<file path="src/rtl/demux_pkg.sv">
// Shared types and helpers for the registered stream demultiplexer.
package demux_pkg;

    typedef enum logic {IDLE, PKT} demux_state_t;

    // Select width for N destinations; never narrower than one bit.
    function automatic int sel_width(input int n);
        return (n <= 2) ? 1 : $clog2(n);
    endfunction

endpackage

</file>
<file path="src/rtl/demux_slot.sv">
// One-entry output register slot with valid/ready handshake and same-cycle drain/refill.
module demux_slot #(
    parameter int WIDTH = 8
) (
    input  logic             clk,
    input  logic             reset,
    input  logic             ld,
    input  logic [WIDTH-1:0] data,
    input  logic             last,
    input  logic             out_ready,
    output logic [WIDTH-1:0] out_data,
    output logic             out_last,
    output logic             out_valid,
    output logic             free
);

    // A full slot is reusable in the same cycle it is drained.
    assign free = ~out_valid | out_ready;

    always_ff @(posedge clk or negedge reset) begin
        if (!reset) begin
            out_data  <= '0;
            out_last  <= 1'b0;
            out_valid <= 1'b0;
        end else if (ld) begin
            out_data  <= data;
            out_last  <= last;
            out_valid <= 1'b1;
        end else if (out_valid && out_ready) begin
            out_valid <= 1'b0;
        end
    end

endmodule

</file>
<file path="src/rtl/stream_demux.sv">
// Registered 1-to-N stream demux: selection locks on a packet's head beat and holds to its last beat.
module stream_demux
    import demux_pkg::*;
#(
    parameter  int WIDTH = 8,
    parameter  int N_OUT = 2,
    parameter  int CNT_W = 16,
    localparam int SEL_W = sel_width(N_OUT)
) (
    input  logic                        clk,
    input  logic                        reset,
    input  logic [WIDTH-1:0]            in_data,
    input  logic [SEL_W-1:0]            in_sel,
    input  logic                        in_last,
    input  logic                        in_valid,
    output logic                        in_ready,
    output logic [N_OUT-1:0][WIDTH-1:0] out_data,
    output logic [N_OUT-1:0]            out_last,
    output logic [N_OUT-1:0]            out_valid,
    input  logic [N_OUT-1:0]            out_ready,
    output logic [CNT_W-1:0]            drop_cnt
);

    demux_state_t     state, state_nxt;
    logic [SEL_W-1:0] locked_sel, locked_sel_nxt;
    logic [SEL_W-1:0] dest;
    logic             dest_ok;
    logic             accept;
    logic [N_OUT-1:0] free;
    logic [N_OUT-1:0] ld;

    assign dest    = (state == PKT) ? locked_sel : in_sel;
    assign dest_ok = int'(dest) < N_OUT;
    // Out-of-range destinations are always accepted so the packet can be discarded.
    assign in_ready = dest_ok ? free[dest] : 1'b1;
    assign accept   = in_valid & in_ready;

    always_ff @(posedge clk or negedge reset) begin
        if (!reset) begin
            state      <= IDLE;
            locked_sel <= '0;
        end else begin
            state      <= state_nxt;
            locked_sel <= locked_sel_nxt;
        end
    end

    always_comb begin
        state_nxt      = state;
        locked_sel_nxt = locked_sel;
        case (state)
            IDLE: if (accept && !in_last) begin
                state_nxt      = PKT;
                locked_sel_nxt = in_sel;
            end
            PKT: if (accept && in_last) state_nxt = IDLE;
            default: state_nxt = IDLE;
        endcase
    end

    always_ff @(posedge clk or negedge reset) begin
        if (!reset)
            drop_cnt <= '0;
        else if (accept && !dest_ok && drop_cnt != {CNT_W{1'b1}})
            drop_cnt <= drop_cnt + 1'b1;
    end

    for (genvar k = 0; k < N_OUT; k++) begin : g_slot
        assign ld[k] = accept & dest_ok & (dest == SEL_W'(k));

        demux_slot #(.WIDTH(WIDTH)) u_slot (
            .clk       (clk),
            .reset     (reset),
            .ld        (ld[k]),
            .data      (in_data),
            .last      (in_last),
            .out_ready (out_ready[k]),
            .out_data  (out_data[k]),
            .out_last  (out_last[k]),
            .out_valid (out_valid[k]),
            .free      (free[k])
        );
    end

endmodule

</file>
<file path="config.mk">
export PLATFORM = asap7
export DESIGN_NAME = stream_demux
export DESIGN_NICKNAME = d
export VERILOG_FILES = /design/src/rtl/demux_pkg.sv /design/src/rtl/demux_slot.sv /design/src/rtl/stream_demux.sv
export SDC_FILE = /design/constraint.sdc
export NUM_CORES = 1
export LEC_CHECK = 0
export ABC_AREA = 1
export BUFFER_PORTS_ARGS = -buffer_cell BUFx3_ASAP7_75t_R
export CAP_MARGIN = 20
export CORE_AREA = 3 3 11 11.2
export CORNER = BC
export DETAILED_ROUTE_END_ITERATION = 10
export DIE_AREA = 0 0 14 14.2
export GPL_TIMING_DRIVEN = 0
export SETUP_SLACK_MARGIN = 50.0
export SLEW_MARGIN = 10
export SYNTH_ARGS = -nofsm -noshare
export SYNTH_HDL_FRONTEND = slang
export SYNTH_HIERARCHICAL = 1
export SYNTH_MINIMUM_KEEP_SIZE = 0
export SYNTH_SLANG_ARGS = --single-unit
</file>
<file path="constraint.sdc">
# times in ps, capacitances in fF
create_clock -name clk -period 399 [get_ports clk]
set_clock_uncertainty 20 [all_clocks]
set_input_delay 79.8 -clock clk [delete_from_list [all_inputs] [get_ports clk]]
set_output_delay 79.8 -clock clk [all_outputs]
set_load 0.5 [all_outputs]
</file>
==> flow_summary.yaml <==
layout:
  seq_area_sq_um: 8.340
  final_area_sq_um: 25.06
  final_util: 0.4032
  fin_nets: 224
  area_growth_pct: 36.00
  diodes: 0
  multi_input_area_sq_um: 6.226
  drive_gt1_frac: 0.3317
  num-fill-cells: 342
power:
  power.leakage_nw: 11.91
  p_total_w: 0.0004622
  power_density_mw_per_mm2: 18440
  peakVddDrop_mv: 2.769
timing:
  tns_ps: 0
  maxSlewHeadroom: 0.8354
  max_freq_mhz: 3641
  post-route-min-period_ps: 274.7
  setup_violations: 0
  report.final.slew_viol_count: 0
  holdWs_ps: 18.34
  period_share: 0.6884
  hold_viol: 0
  rsz0062_at_grt: "false"
  worstMarginPinSlew_ps: 52.67
routing:
  vias_per_cell: 4.342
  drt.antenna.violating_nets: 0
  vias: 1155
  wl_per_cell_um: 1.568
  wl_um: 417
  drt_iter0_drc: 43
  dr.pass1.iters: 4
  drc: 0
synth:
  yosysTopAreaCellShare: 0.4525
  synth_area_leaders: "DFFASRHQNx1 45%, OAI21x1 15%, NAND2x1 10%"
  syn_area_sq_um: 18.43
  synth-seq-cells: 22
  synth-seq-area-share: 0.4525
  yosysMostFrequentCell: "INVx1"
  synth_ff_type: "DFFASRHQNx1"
  synth_area_per_cell_sq_um: 0.1365
  synth_cells: 135
  synthArstFlopShare: 1.000
  yosysTopAreaCell: "DFFASRHQNx1"
  synth_cell_types: 17
  ys_warn_count: 34
  yosys-top-cells-count: "25 x INVx1, 23 x OAI21x1, 22 x DFFASRHQNx1, 21 x NAND2x1, 16 x BUFx2"
clocking:
  cts_made_buffers: 3
  post-cts-setup-buffer-count: 0
  cts_resized: 0
  clk_pin_slew_worst_paths_ps: 29
  clk_latency_ps: 35
  clockBufferDepth: 2
  clock-sinks: 22
  cts_root_buf: "BUFx2"
  cts_max_level: 1
  holdBufCountCts: 0
  cts_tree: "built"
global_routing:
  grt_use_m3: 0.04044
  grt_overflow: 0
  grt_pass1_vias: 1119
  grt_max_degree: 23
  top_usage_layer: "M2"
  grt_pass1_wl_um: 637
  grt.total_usage: 0.02648
  grt_use_m4: 0.02601
  grt.m2_usage: 0.05322
place:
  gp_congestion: 0.4838
  place_area_sq_um: 24.67
  hpwl_um: 359.4
  port-buffer-count: 35
critical_path:
  critPathMaxFanout: 4
  worst_setup_path_end_kind: "output pin"
  cp_data_required_time_ps: 299
  cp.arrival_ps: 175
  cp-start-kind: "flop"
  worstSetupPathType: "reg2out"
min_path:
  hp-class: "reg2reg"
floorplan:
  pin_count: 52
  core_area_sq_um: 62.15
  die_w_um: 14
  fp.dieH_um: 14.20
  start_util: 0.2965
  placementRows: 29
  die-area_sq_um: 198.8
job:
  cap_violations: 0
outcome:
  status: "finished, final reports clean"
per-layer routing:
layer / vias up / wire length, um
M1: 488 / -
M2: 574 / 152
M3: 70 / 148
M4: 23 / 83
M5: 0 / 33
M6: 0 / 0
M7: - / 0
layout by cell type (no fill, tap or decap):
master	Yosys	routed
NOR2x1	4	4
INVx1	25	25
BUFx8	0	1
TIELOx1	1	16
BUFx12f	4	4
BUFx2	16	19
TIEHIx1	3	22
DFFASRHQNx1	22	22
OR2x2	2	2
NAND3x1	1	1
AOI21x1	4	4
NAND2x1	21	21
BUFx3	0	35
NAND2x2	2	2
NOR3x1	1	1
INVx2	2	2
AO21x2	1	1
OAI21x1	23	23
INVx4	3	3
registers in the layout, summed over array words and instances, names as in the netlist:
signal	cells
g_slot.u_slot/out_valid	2
locked_sel	1
state	1
g_slot.u_slot/out_data	16
g_slot.u_slot/out_last	2
cell type report:
class | count | area share
Multi-Input combinational cell | 59 | 0.2484
Clock buffer | 4 | 0.01571
Inverter | 30 | 0.05876
Timing Repair Buffer | 35 | 0.1222
Buffer | 20 | 0.08842
Sequential cell | 22 | 0.3328
Tap cell | 58 | 0.06748
Tie cell | 38 | 0.06632
final timing paths:
path / from / endpoint / slack (ps) / cells past startpoint
min reg2reg: g_slot[1].u_slot/out_data[1] / g_slot[1].u_slot/out_data[1] / 18 / 1
max reg2reg: state / g_slot[1].u_slot/out_data[0] / 183 / 7
min in group asynchronous: reset / g_slot[0].u_slot/out_data[4] / 23 / 1
max in group asynchronous: reset / g_slot[0].u_slot/out_data[2] / 321 / 1
min: g_slot[1].u_slot/out_data[1] / g_slot[1].u_slot/out_data[1] / 18 / 1
max: state / in_ready / 124 / 5
report_power, final:
group          internal, W  switching, W   total, W
Combinational     0.000125      0.000111   0.000236
Sequential        0.000142     0.0000378   0.000179
Clock            0.0000215     0.0000257  0.0000472
worst max-delay path, stage by stage, from the launching register on:
cell	delay, ps
DFFASRHQNx1	66
NAND2x2	23
INVx2	10
OAI21x1	17
NAND2x1	9
BUFx3	14
stage by stage:
stage | setup slack (ps) | instances
finish | 124.3 | 266
global route | 115.7 | 266
CTS | 122.2 | 266
detailed placement | 144.6 | 262
global placement | 144.5 | 262
floorplan | 178.0 | 169
cells by family (layout without fill, tap and decap cells):
kind of cell,count (synthesis),count (layout),share of synthesized area
other cells,4,38,0.009494
simple gates,31,31,0.1614
compound gates,28,28,0.1764
buf+inv,50,89,0.2002
flops,22,22,0.4525
(Power assumes the default switching activity.)
